## config.mk

```make
export PLATFORM = ihp-sg13g2
export DESIGN_NAME = id_ex_hazard_stage
export DESIGN_NICKNAME = d
export VERILOG_FILES = /design/src/rtl/id_ex_hazard_stage.sv
export SDC_FILE = /design/constraint.sdc
export NUM_CORES = 1
export LEC_CHECK = 0
export ABC_CLOCK_PERIOD_IN_PS = 6000
export BUFFER_PORTS_ARGS = -buffer_cell sg13g2_buf_2
export CORE_MARGIN = 22
export CORE_UTILIZATION = 54
export CTS_BUF_LIST = sg13g2_buf_4 sg13g2_buf_8
export DETAILED_ROUTE_END_ITERATION = 10
export GPL_ROUTABILITY_DRIVEN = 0
export GPL_TIMING_DRIVEN = 0
export PLACE_DENSITY = 0.9
export SLEW_MARGIN = 40
export SYNTH_ARGS = -nofsm -noshare
export SYNTH_HDL_FRONTEND = slang
export SYNTH_SLANG_ARGS = --single-unit
```

## constraint.sdc

```tcl
create_clock -name clk -period 6 [get_ports clk]
set_clock_uncertainty 0.1 [all_clocks]
set_input_delay 0.6 -clock clk [delete_from_list [all_inputs] [get_ports clk]]
set_output_delay 0.6 -clock clk [all_outputs]
set_load 0.05 [all_outputs]
```

## src/rtl/id_ex_hazard_stage.sv

```systemverilog
// ID/EX pipeline register with load-use hazard detection, branch flush and
// saturating stall/flush performance counters.
module id_ex_hazard_stage #(
    parameter int DATA_WIDTH     = 32,
    parameter int REG_ADDR_WIDTH = 5,
    parameter int ALUOP_WIDTH    = 4,
    parameter int CNT_WIDTH      = 16
) (
    input  logic                      clk,
    input  logic                      rst,
    input  logic                      ID_VALID,
    input  logic [REG_ADDR_WIDTH-1:0] ID_RS,
    input  logic [REG_ADDR_WIDTH-1:0] ID_RT,
    input  logic [REG_ADDR_WIDTH-1:0] ID_RD,
    input  logic                      ID_USES_RS,
    input  logic                      ID_USES_RT,
    input  logic [DATA_WIDTH-1:0]     ID_READ_DATA_1,
    input  logic [DATA_WIDTH-1:0]     ID_READ_DATA_2,
    input  logic [DATA_WIDTH-1:0]     ID_IMM,
    input  logic                      ID_REGWRITE,
    input  logic                      ID_MEMREAD,
    input  logic                      ID_MEMWRITE,
    input  logic                      ID_MEMTOREG,
    input  logic                      ID_ALUSRC,
    input  logic [ALUOP_WIDTH-1:0]    ID_ALUOP,
    input  logic                      FLUSH,
    input  logic                      CLEAR_COUNTERS,
    output logic                      ID_EX_VALID,
    output logic                      ID_EX_REGWRITE,
    output logic                      ID_EX_MEMREAD,
    output logic                      ID_EX_MEMWRITE,
    output logic                      ID_EX_MEMTOREG,
    output logic                      ID_EX_ALUSRC,
    output logic [ALUOP_WIDTH-1:0]    ID_EX_ALUOP,
    output logic [REG_ADDR_WIDTH-1:0] ID_EX_RS,
    output logic [REG_ADDR_WIDTH-1:0] ID_EX_RT,
    output logic [REG_ADDR_WIDTH-1:0] ID_EX_RD,
    output logic [DATA_WIDTH-1:0]     ID_EX_READ_DATA_1,
    output logic [DATA_WIDTH-1:0]     ID_EX_READ_DATA_2,
    output logic [DATA_WIDTH-1:0]     ID_EX_IMM,
    output logic                      PC_WRITE,
    output logic                      IF_ID_WRITE,
    output logic                      STALL,
    output logic [CNT_WIDTH-1:0]      STALL_COUNT,
    output logic [CNT_WIDTH-1:0]      FLUSH_COUNT
);

    typedef struct packed {
        logic                      valid;
        logic                      regwrite;
        logic                      memread;
        logic                      memwrite;
        logic                      memtoreg;
        logic                      alusrc;
        logic [ALUOP_WIDTH-1:0]    aluop;
        logic [REG_ADDR_WIDTH-1:0] rs;
        logic [REG_ADDR_WIDTH-1:0] rt;
        logic [REG_ADDR_WIDTH-1:0] rd;
        logic [DATA_WIDTH-1:0]     read_data_1;
        logic [DATA_WIDTH-1:0]     read_data_2;
        logic [DATA_WIDTH-1:0]     imm;
    } stage_t;

    // An all-zero entry is the bubble: no control, no register match for forwarding.
    localparam stage_t BUBBLE = '0;

    stage_t ex_q;
    stage_t ex_d;
    logic   hazard;
    logic   rs_match;
    logic   rt_match;
    logic   stall;

    // Load-use hazard: the instruction in EX is a load whose destination the
    // decode instruction reads. $0 is never a real destination.
    always_comb begin
        rs_match = ID_USES_RS && (ID_RS == ex_q.rd);
        rt_match = ID_USES_RT && (ID_RT == ex_q.rd);
        hazard   = ex_q.valid && ex_q.memread && (ex_q.rd != '0) && ID_VALID
                   && (rs_match || rt_match);
        stall    = hazard && !FLUSH;
    end

    assign STALL       = stall;
    assign PC_WRITE    = !stall;
    assign IF_ID_WRITE = !stall;

    // NOTE: every field of ex_d gets a default first, so no path can infer a latch.
    always_comb begin
        ex_d = BUBBLE;
        if (!FLUSH && !stall) begin
            ex_d.valid       = ID_VALID;
            ex_d.rs          = ID_RS;
            ex_d.rt          = ID_RT;
            ex_d.rd          = ID_RD;
            ex_d.read_data_1 = ID_READ_DATA_1;
            ex_d.read_data_2 = ID_READ_DATA_2;
            ex_d.imm         = ID_IMM;
            if (ID_VALID) begin
                ex_d.regwrite = ID_REGWRITE;
                ex_d.memread  = ID_MEMREAD;
                ex_d.memwrite = ID_MEMWRITE;
                ex_d.memtoreg = ID_MEMTOREG;
                ex_d.alusrc   = ID_ALUSRC;
                ex_d.aluop    = ID_ALUOP;
            end
        end
    end

    // NOTE: sequential state uses non-blocking assignments only.
    always_ff @(posedge clk or posedge rst) begin
        if (rst) begin
            ex_q <= BUBBLE;
        end else begin
            ex_q <= ex_d;
        end
    end

    assign ID_EX_VALID       = ex_q.valid;
    assign ID_EX_REGWRITE    = ex_q.regwrite;
    assign ID_EX_MEMREAD     = ex_q.memread;
    assign ID_EX_MEMWRITE    = ex_q.memwrite;
    assign ID_EX_MEMTOREG    = ex_q.memtoreg;
    assign ID_EX_ALUSRC      = ex_q.alusrc;
    assign ID_EX_ALUOP       = ex_q.aluop;
    assign ID_EX_RS          = ex_q.rs;
    assign ID_EX_RT          = ex_q.rt;
    assign ID_EX_RD          = ex_q.rd;
    assign ID_EX_READ_DATA_1 = ex_q.read_data_1;
    assign ID_EX_READ_DATA_2 = ex_q.read_data_2;
    assign ID_EX_IMM         = ex_q.imm;

    // Saturating counters; a clear beats an increment in the same cycle.
    always_ff @(posedge clk or posedge rst) begin
        if (rst) begin
            STALL_COUNT <= '0;
            FLUSH_COUNT <= '0;
        end else if (CLEAR_COUNTERS) begin
            STALL_COUNT <= '0;
            FLUSH_COUNT <= '0;
        end else begin
            if (stall && (STALL_COUNT != '1)) begin
                STALL_COUNT <= STALL_COUNT + CNT_WIDTH'(1);
            end
            if (FLUSH && (FLUSH_COUNT != '1)) begin
                FLUSH_COUNT <= FLUSH_COUNT + CNT_WIDTH'(1);
            end
        end
    end

endmodule

```

==> results of run 1 <==
-- worst min path at each step --
stage | start | slack [ns] | depth (start not counted) | endpoint
after floorplan | FLUSH_COUNT[15] | 0.32 | 2 | FLUSH_COUNT[15]
after global placement | FLUSH_COUNT[15] | 0.20 | 2 | FLUSH_COUNT[15]
after detailed placement | FLUSH_COUNT[15] | 0.20 | 2 | FLUSH_COUNT[15]
after CTS | FLUSH_COUNT[15] | 0.21 | 2 | FLUSH_COUNT[15]
after global routing | FLUSH_COUNT[13] | 0.23 | 2 | FLUSH_COUNT[13]
final | FLUSH_COUNT[15] | 0.21 | 2 | FLUSH_COUNT[15]
-- cell type report --
| cell class | instances | area share (%) |
|---|---|---|
| Clock inverter | 7 | 0.249 |
| Multi-Input combinational cell | 284 | 17.5 |
| Buffer | 29 | 1.82 |
| Sequential cell | 153 | 49.1 |
| Inverter | 135 | 4.81 |
| Clock buffer | 49 | 7.57 |
| Timing Repair Buffer | 330 | 19.0 |
-- Yosys cell counts, drive strengths merged --
| cell | instances |
|---|---|
| nand3b | 1 |
| dfrbpq | 153 |
| a221oi | 3 |
| inv | 135 |
| xnor2 | 9 |
| nand2 | 10 |
| a21o | 1 |
| nand3 | 7 |
| nor2b | 11 |
| nor2 | 141 |
| and2 | 5 |
| or4 | 5 |
| and3 | 2 |
| nand2b | 2 |
| nor3 | 21 |
| nand4 | 7 |
| xor2 | 8 |
| nor4 | 14 |
| a22oi | 1 |
| or3 | 2 |
| and4 | 3 |
| mux2 | 13 |
| o21ai | 7 |
| a21oi | 8 |
| buf | 29 |
| or2 | 3 |
-- through the flow --
step	hold WS (ns)	cell area [um^2]	cells	util, %
final	0.206	15300	987	76.1
after global routing	0.227	15300	987	76.1
after CTS	0.206	15300	987	76.1
after detailed placement	0.200	14100	931	70.2
after global placement	0.197	13700	881	68.4
after floorplan	0.323	11200	601	-
-- where the power goes --
group	internal, W	switching, W
Combinational	0.0000625	0.000145
Sequential	0.00142	0.0000106
Clock	0.000601	0.000332
-- critical path, stage by stage --
cell and delay [ns]:
buf_2 0.07, xor2_1 0.11, nor4_1 0.21, a22oi_1 0.13, buf_2 0.11, buf_1 0.16
buf_2 0.13, buf_1 0.15, nor2_1 0.18, inv_1 0.08, buf_1 0.07, buf_2 0.13
-- state kept, by name, summed over array words and instances, names as in the netlist, 4 cells and up --
name / count
ID_EX_IMM: 32
ID_EX_READ_DATA_1: 32
ID_EX_READ_DATA_2: 32
FLUSH_COUNT: 16
STALL_COUNT: 16
ID_EX_RD: 5
ID_EX_RS: 5
ID_EX_RT: 5
ID_EX_ALUOP: 4
-- logic make-up (layout without fill, tap and decap cells) --
group                     count (synthesis)  after routing  share of synthesized area, %
muxes                                    13             13                          2.11
xor gates and xnor gates                 17             17                          2.21
DFF                                     153            153                          67.0
AOI/OAI and AO/OA                        20             20                          1.82
buffers and inverters                   164            550                          9.06
and+or+nand+nor                         234            234                          17.8
-- layer usage --
| metal | routed length (um) | share of wire [%] | up-vias |
|---|---|---|---|
| Metal1 | - | - | 2718 |
| Metal2 | 17700 | 51 | 2719 |
| Metal3 | 15000 | 43 | 242 |
| Metal4 | 1930 | 5.6 | 4 |
| Metal5 | 14 | 0.040 | - |
==> results.sh, run 1 <==
export IMPL_ys_seq_area_share_pct=67.0
export IMPL_initial_core_util_pct=55.7
export IMPL_nets=1109
export IMPL_grt_max_degree=17
export IMPL_hold_viol_final=0
export IMPL_p_leak_nw=434
export IMPL_pin_count=283
export IMPL_post_cts_setup_buffers=0
export IMPL_ctsHoldBuffers=0
export IMPL_ff2ff_path_depth=12
export IMPL_drcViolationCount=0
export IMPL_worst_r2r_endpoint="ID_EX_IMM[22]"
export IMPL_drive_gt1_share_pct=36.0
export IMPL_synth_area_top_cells="dfrbpq_1 67%, nor2_1 9.2%, inv_1 6.6%"
export IMPL_vias=5683
export IMPL_ys_warn_count=1
export IMPL_drv_fanout=1
export IMPL_use_metal3_pct=19.6
export IMPL_viasPerCell=5.76
export IMPL_startpoint="ID_RS[4]"
export IMPL_grtUsagemetal2_pct=32.5
export IMPL_layout_common_cells="299 x buf_2, 153 x dfrbpq_1, 142 x inv_1"
export IMPL_die_h_um=188
export IMPL_syn_nets=728
export IMPL_grt_pass1_vias=5853
export IMPL_cts_tree="built"
export IMPL_cp_required_ns=5.30
export IMPL_rsz0062_at_grt="false"
export IMPL_grt_pass1_wl_um=49600
export IMPL_clk_path_buf_depth=3
export IMPL_htree_levels=5
export IMPL_post_cts_resized=0
export IMPL_area_delta_synth_final_pct=36.6
export IMPL_fin_crit_ns=2.83
export IMPL_cp_endpoint="PC_WRITE"
export IMPL_wl_per_cell_um=35.0
export IMPL_syn_cell_area_um2=11200
export IMPL_avgSynthCellArea_um2=18.6
export IMPL_hpwlAfterDp_um=24500
export IMPL_die_area_um2=35300
export IMPL_insertedDiodeCount=0
export IMPL_cap_violations=0
export IMPL_routed_wl_um=34600
export IMPL_max_slew_worst_pin_slew_ns=0.298
export IMPL_cts_buffers=49
export IMPL_final_common_cell="buf_2"
export IMPL_final_antenna_net_count=0
export IMPL_seq_area_um2=7500
export IMPL_post_route_period_util_pct=47.2
export IMPL_hold_class="reg -> reg"
export IMPL_grtUsageTotal_pct=12.9
export IMPL_pre_cts_slack_ns=3.26
export IMPL_drt_initial_drc_count=353
export IMPL_dr_pass1_iters=4
export IMPL_postSynthCellCount=601
export IMPL_yosys_area_top_type="dfrbpq_1"
export IMPL_finalMaxSlewViolations=0
export IMPL_yosys_register_bits=153
export IMPL_yosysTopAreaCellShare_pct=67.0
export IMPL_fp_row_count=37
export IMPL_finalSetupViolCount=0
export IMPL_insertion_delay_ns=0.30
export IMPL_peakVddDrop_mv=1.85
export IMPL_power_density_nw_per_um2=168
export IMPL_status="finished with violations"
export IMPL_grt_ovfl_total=0
export IMPL_port_buffers=280
export IMPL_taps=0
export IMPL_p_total_w=0.00257
export IMPL_critPathLaunchType="input pin"
export IMPL_end_kind="output port"
export IMPL_design_core_area_um2=20100
export IMPL_multi_input_area_um2=2670
export IMPL_antenna_found_initial=0
export IMPL_top_usage_layer="Metal2"
export IMPL_crit_path_max_fanout=8
export IMPL_yosysUniqueCellTypes=31
export IMPL_maxSlewHeadroom_pct=88.1
export IMPL_ctsRootBufferMaster="buf_8"
export IMPL_critPathArrivalTime_ns=2.13
export IMPL_failed_checks="fanout limit"
export IMPL_ff2ff_setup_slack_ns=3.76
export IMPL_fmax_ghz=0.353
export IMPL_fin_ws_ns=3.17
export IMPL_critical_path_class="in -> out"
export IMPL_die_w_um=188
export IMPL_reg2reg_from="ID_EX_RD[4]"
export IMPL_clkSlewWorstSetupHoldPaths_ns=0.02
export IMPL_grt_use_metal4_pct=1.18
export IMPL_n_fill_cell=758
export IMPL_cts_sinks=153
export IMPL_finalSetupTns_ns=0
Note: power is estimated with default switching activity, not from simulation.
==> inputs of run 2 (changes only) <==
- ABC_CLOCK_PERIOD_IN_PS: 6000 -> 2910
- CORE_UTILIZATION: 54 -> 50
- PLACE_DENSITY: 0.9 -> 0.84
- clock period: 6 -> 2.91 ns (I/O delays scaled with it)
==> run 2 against run 1 <==
The run still ends with fanout limit unresolved. Critical endpoint unchanged. First-iteration DRC count decreased by 27%. Non-clock buffer count unchanged. Largest cell class unchanged. Clock-buffer cell count unchanged. Sequential cell count unchanged. Combinational power increased by 99%.
==> results.sh, run 2 (synthesis gave the netlist of run 1 again) <==
export IMPL_final_antenna_net_count=0
export IMPL_hold_viol_final=0
export IMPL_viasPerCell=5.36
export IMPL_hpwlAfterDp_um=22600
export IMPL_insertion_delay_ns=0.30
export IMPL_cts_sinks=153
export IMPL_path_delay_family="buffers and inverters"
export IMPL_p_switching_w=0.000943
export IMPL_reg2reg_from="ID_EX_RD[0]"
export IMPL_post_route_period_util_pct=80.0
export IMPL_vias=5294
export IMPL_crit_path_max_fanout=8
export IMPL_wl_per_cell_um=31.1
export IMPL_grtUsageTotal_pct=11.0
export IMPL_fmax_ghz=0.429
export IMPL_internal_power_w=0.00429
export IMPL_clk_path_buf_depth=3
export IMPL_clock_power_share_pct=35.9
export IMPL_cap_violations=0
export IMPL_post_cts_setup_buffers=0
export IMPL_routed_wl_um=30700
export IMPL_dp_cells=931
export IMPL_critPathArrivalTime_ns=1.94
export IMPL_rsz0062_at_grt="false"
export IMPL_fin_hold_ws_ns=0.0302
export IMPL_drt_initial_drc_count=259
export IMPL_power_frac_seq_pct=56.3
export IMPL_grt_pass1_wl_um=43700
export IMPL_htree_levels=5
export IMPL_area_delta_synth_final_pct=36.7
export IMPL_ff2ff_path_depth=12
export IMPL_crit_chain="xor2_1 -> nor4_1 -> a22oi_1 -> buf_2 -> buf_1 -> buf_2 -> buf_1 -> nor2_1 -> inv_1 -> buf_1 -> buf_2"
export IMPL_cts_tree="built"
export IMPL_drive_gt1_share_pct=36.1
export IMPL_startpoint="ID_EX_RD[0]"
export IMPL_layout_cells_non_filler=987
export IMPL_min_path_cells=3
export IMPL_failed_checks="fanout limit"
export IMPL_initial_core_util_pct=50.8
export IMPL_slowest_delay_ns=0.22
export IMPL_finalSetupViolCount=0
export IMPL_fp_row_count=39
export IMPL_postLayoutCoreUtil_pct=69.4
export IMPL_die_w_um=194
export IMPL_ctsHoldBuffers=0
export IMPL_p_leak_nw=552
export IMPL_clkSlewWorstSetupHoldPaths_ns=0.03
export IMPL_final_common_cell="buf_2"
export IMPL_peakVddDrop_mv=4.85
export IMPL_layout_common_cells="299 x buf_2, 153 x dfrbpq_1, 141 x inv_1, 141 x nor2_1, 58 x buf_1"
export IMPL_worst_path_buf_inv=7
export IMPL_post_cts_resized=0
export IMPL_pin_count=283
export IMPL_swShare_pct=18.0
export IMPL_p_comb_share_pct=7.9
export IMPL_status="finished with violations"
export IMPL_power_density_nw_per_um2=343
export IMPL_slowest_stage="dfrbpq_1"
export IMPL_port_buffers=280
export IMPL_maxSlewHeadroom_pct=89.5
export IMPL_cts_buffers=49
export IMPL_nets=1109
export IMPL_grt_ovfl_total=0
export IMPL_cp_required_ns=2.52
export IMPL_critPathLaunchType="flip-flop"
export IMPL_grt_max_degree=17
export IMPL_max_slew_worst_pin_slew_ns=0.264
export IMPL_insertedDiodeCount=0
export IMPL_finalMaxSlewViolations=0
export IMPL_finalSetupTns_ns=0
export IMPL_worstSetupPathDepth=11
export IMPL_hold_start="ID_READ_DATA_1[7]"
export IMPL_drv_fanout=1
export IMPL_design_core_area_um2=22000
export IMPL_hold_class="in -> reg"
export IMPL_end_kind="output port"
export IMPL_critical_path_class="reg -> out"
export IMPL_n_fill_cell=925
export IMPL_die_h_um=194
export IMPL_antenna_found_initial=0
export IMPL_taps=0
export IMPL_fin_crit_ns=2.33
export IMPL_die_area_um2=37500
export IMPL_p_total_w=0.00524
export IMPL_drcViolationCount=0
export IMPL_ctsRootBufferMaster="buf_8"
export IMPL_grt_pass1_vias=5415
export IMPL_dr_pass1_iters=4
run 2: cell count changes in the layout (fill, tap and decap cells not counted):
cell	change
inv_2	+1
inv_1	-1
run 2: final timing paths:
check                                            end  slack (ns)
worst max-delay path                        PC_WRITE        0.58
worst min-delay path            ID_EX_READ_DATA_1[7]        0.03
worst max register to register  ID_EX_READ_DATA_1[3]        0.78
worst min register to register       FLUSH_COUNT[15]        0.22
max in group asynchronous       ID_EX_READ_DATA_1[8]        1.48
min in group asynchronous             STALL_COUNT[3]        0.49
run 2: layer usage:
metal	track usage [%]	wire [um]	vias to the layer above
Metal1	-	-	2713
Metal2	27.8	16200	2409
Metal3	16.8	13200	168
Metal4	0.511	1200	4
Metal5	0.171	132	-
run 2: power by group through the flow:
stage               clock [W]  sequential, W  combinational, W
detailed placement          0        0.00297          0.000403
CTS                   0.00189        0.00295          0.000413
finish                0.00188        0.00295          0.000412
global route          0.00198        0.00295          0.000437
floorplan                   0        0.00311         0.0000872
global placement            0        0.00298          0.000380
run 2: metrics by stage:
step	area [um^2]	setup slack, ns
6_report	15300	0.581
5_1_grt	15300	0.456
4_1_cts	15300	0.553
3_5_place_dp	14100	0.684
3_3_place_gp	13700	0.490
2_1_floorplan	11200	0.590
run 2: final cells by class:
cell class / count / area [um^2] / area share [%]
timing repair buffer: 330 / 2900 / 19.0
multi-input combinational: 284 / 2670 / 17.5
buffer: 29 / 278 / 1.82
clock inverter: 7 / 38.1 / 0.249
sequential: 153 / 7500 / 49.1
clock buffer: 49 / 1160 / 7.56
inverter: 135 / 737 / 4.82
run 2: worst reg2reg max path, stage delays in order (launching register included):
cell	delay, ns
dfrbpq_1	0.22
xor2_1	0.12
nor4_1	0.17
a22oi_1	0.11
buf_2	0.11
buf_1	0.16
o21ai_1	0.13
buf_2	0.14
buf_8	0.09
buf_1	0.23
buf_2	0.16
buf_1	0.17
nor2_1	0.09
==> inputs of run 3 (changes only) <==
- ABC_CLOCK_PERIOD_IN_PS: 2910 -> 2200
- clock period: 2.91 -> 2.2 ns (I/O delays scaled with it)
==> run 3 against run 2 <==
The flow still finishes with violations (fanout limit). Combinational power is 76% higher. Total power grew 38%. Final cell count up 12%. Sequential cell count did not move. Largest cell class unchanged. Critical path type is now in -> out. Die area did not move. Critical endpoint unchanged. Global-route usage up 3.6 points.
==> results.sh, run 3 (synthesis gave the netlist of run 1 again) <==
export IMPL_cts_buffers=49
export IMPL_seq_area_um2=7500
export IMPL_insertion_delay_ns=0.30
export IMPL_insertedDiodeCount=0
export IMPL_multi_input_area_um2=2700
export IMPL_initial_core_util_pct=50.8
export IMPL_finalSetupViolCount=0
export IMPL_end_kind="output port"
export IMPL_max_slew_worst_pin_slew_ns=0.296
export IMPL_pre_cts_slack_ns=0.0131
export IMPL_failed_checks="fanout limit"
export IMPL_fp_row_count=39
export IMPL_port_buffers=280
export IMPL_clk_path_buf_depth=3
export IMPL_area_delta_synth_final_pct=54.4
export IMPL_cap_violations=0
export IMPL_drcViolationCount=0
export IMPL_ff2ff_setup_slack_ns=0.16
export IMPL_critPathLaunchType="input pin"
export IMPL_grt_pass1_vias=6649
export IMPL_crit_path_max_fanout=8
export IMPL_clkSlewWorstSetupHoldPaths_ns=0.02
export IMPL_nets=1227
export IMPL_htree_levels=5
export IMPL_routed_wl_um=41300
export IMPL_final_antenna_net_count=0
export IMPL_grt_pass1_wl_um=57600
export IMPL_cts_sinks=153
export IMPL_finalSetupTns_ns=0
export IMPL_hold_class="in -> reg"
export IMPL_cts_tree="built"
export IMPL_finalMaxSlewViolations=0
export IMPL_design_core_area_um2=22000
export IMPL_peakVddDrop_mv=5.87
export IMPL_power_density_nw_per_um2=418
export IMPL_pin_count=283
export IMPL_status="finished with violations"
export IMPL_hpwlAfterDp_um=22700
export IMPL_grt_max_degree=17
export IMPL_dr_pass1_iters=5
export IMPL_grtUsageTotal_pct=14.6
export IMPL_p_leak_nw=490
export IMPL_drive_gt1_share_pct=33.0
export IMPL_hold_viol_final=0
export IMPL_cp_required_ns=1.88
export IMPL_grt_ovfl_total=0
export IMPL_n_fill_cell=706
export IMPL_die_w_um=194
export IMPL_critPathArrivalTime_ns=1.78
export IMPL_fin_ws_ns=0.0969
export IMPL_antenna_found_initial=0
export IMPL_post_route_period_util_pct=95.6
export IMPL_maxSlewHeadroom_pct=88.2
export IMPL_post_cts_setup_buffers=0
export IMPL_die_area_um2=37500
export IMPL_layout_common_cells="301 x buf_2, 151 x dfrbpq_1, 141 x inv_1"
export IMPL_critical_path_class="in -> out"
export IMPL_wl_per_cell_um=37.4
export IMPL_vias=6625
export IMPL_fmax_ghz=0.475
export IMPL_viasPerCell=6.00
export IMPL_die_h_um=194
export IMPL_taps=0
export IMPL_fin_crit_ns=2.10
export IMPL_drv_fanout=1
export IMPL_ctsRootBufferMaster="buf_8"
export IMPL_final_common_cell="buf_2"
export IMPL_drt_initial_drc_count=587
## run 3: worst paths after layout
kind | endpoint | from | cells after the start
setup / recovery | PC_WRITE | ID_RS[1] | 13
max in group asynchronous | ID_EX_READ_DATA_1[30] | rst | 6
min in group asynchronous | ID_EX_VALID | rst | 3
hold / removal | ID_EX_ALUSRC | ID_VALID | 3
setup reg to reg | ID_EX_RD[1] | ID_EX_RD[1] | 12
hold reg to reg | FLUSH_COUNT[15] | FLUSH_COUNT[15] | 2
## run 3: area by class of cell
type,instances,share of cell area [%]
plain buffers,29,1.62
clock buffers,49,6.70
clock inverters,7,0.221
inverters,135,4.27
multi-input cells,284,15.6
flip-flops and latches,153,43.4
repair buffers,448,28.1
## run 3: through the flow
stage | total power (W) | hold WS (ns) | instance area [um^2] | std cells | utilization (%)
2_1_floorplan | 0.00423 | 0.204 | 11200 | 601 | -
3_3_place_gp | 0.00444 | 0.197 | 13700 | 881 | 62.4
4_1_cts | 0.00708 | 0.00598 | 17200 | 1105 | 78.3
6_report | 0.00721 | 0.0683 | 17300 | 1105 | 78.4
5_1_grt | 0.00736 | 0.0499 | 17300 | 1105 | 78.4
3_5_place_dp | 0.00446 | 0.203 | 14100 | 930 | 64.0
## run 3: power breakdown
| part | switching, W | internal, W | total [W] |
|---|---|---|---|
| Sequential | 0.0000362 | 0.00387 | 0.00391 |
| Combinational | 0.000441 | 0.000284 | 0.000725 |
| Clock | 0.000941 | 0.00164 | 0.00258 |
## run 3: layer usage
| layer | wire (um) | GRT usage (%) | vias to the layer above | share of wire (%) |
|---|---|---|---|---|
| Metal1 | - | - | 2954 | - |
| Metal2 | 20300 | 37.1 | 3191 | 49 |
| Metal3 | 16600 | 20.5 | 478 | 40 |
| Metal4 | 4440 | 3.34 | 2 | 11 |
| Metal5 | 1 | 0 | - | 0.0024 |
## run 3: worst max-delay path, cell delays in order
cell and delay (ns):
dlygate4sd3_1 0.39, buf_2 0.10, xnor2_1 0.10, and2_1 0.10, a22oi_1 0.10, buf_2 0.12
buf_2 0.12, buf_2 0.11, buf_4 0.12, nor2_2 0.06, inv_1 0.05, buf_1 0.07
buf_4 0.12
## run 3: repair_timing
item	CTS	global route
resized for setup	1	9
endpoints found under the hold margin	119	0
endpoints found under the setup margin	1	59
pin swaps	1	2
hold buffers	119	0
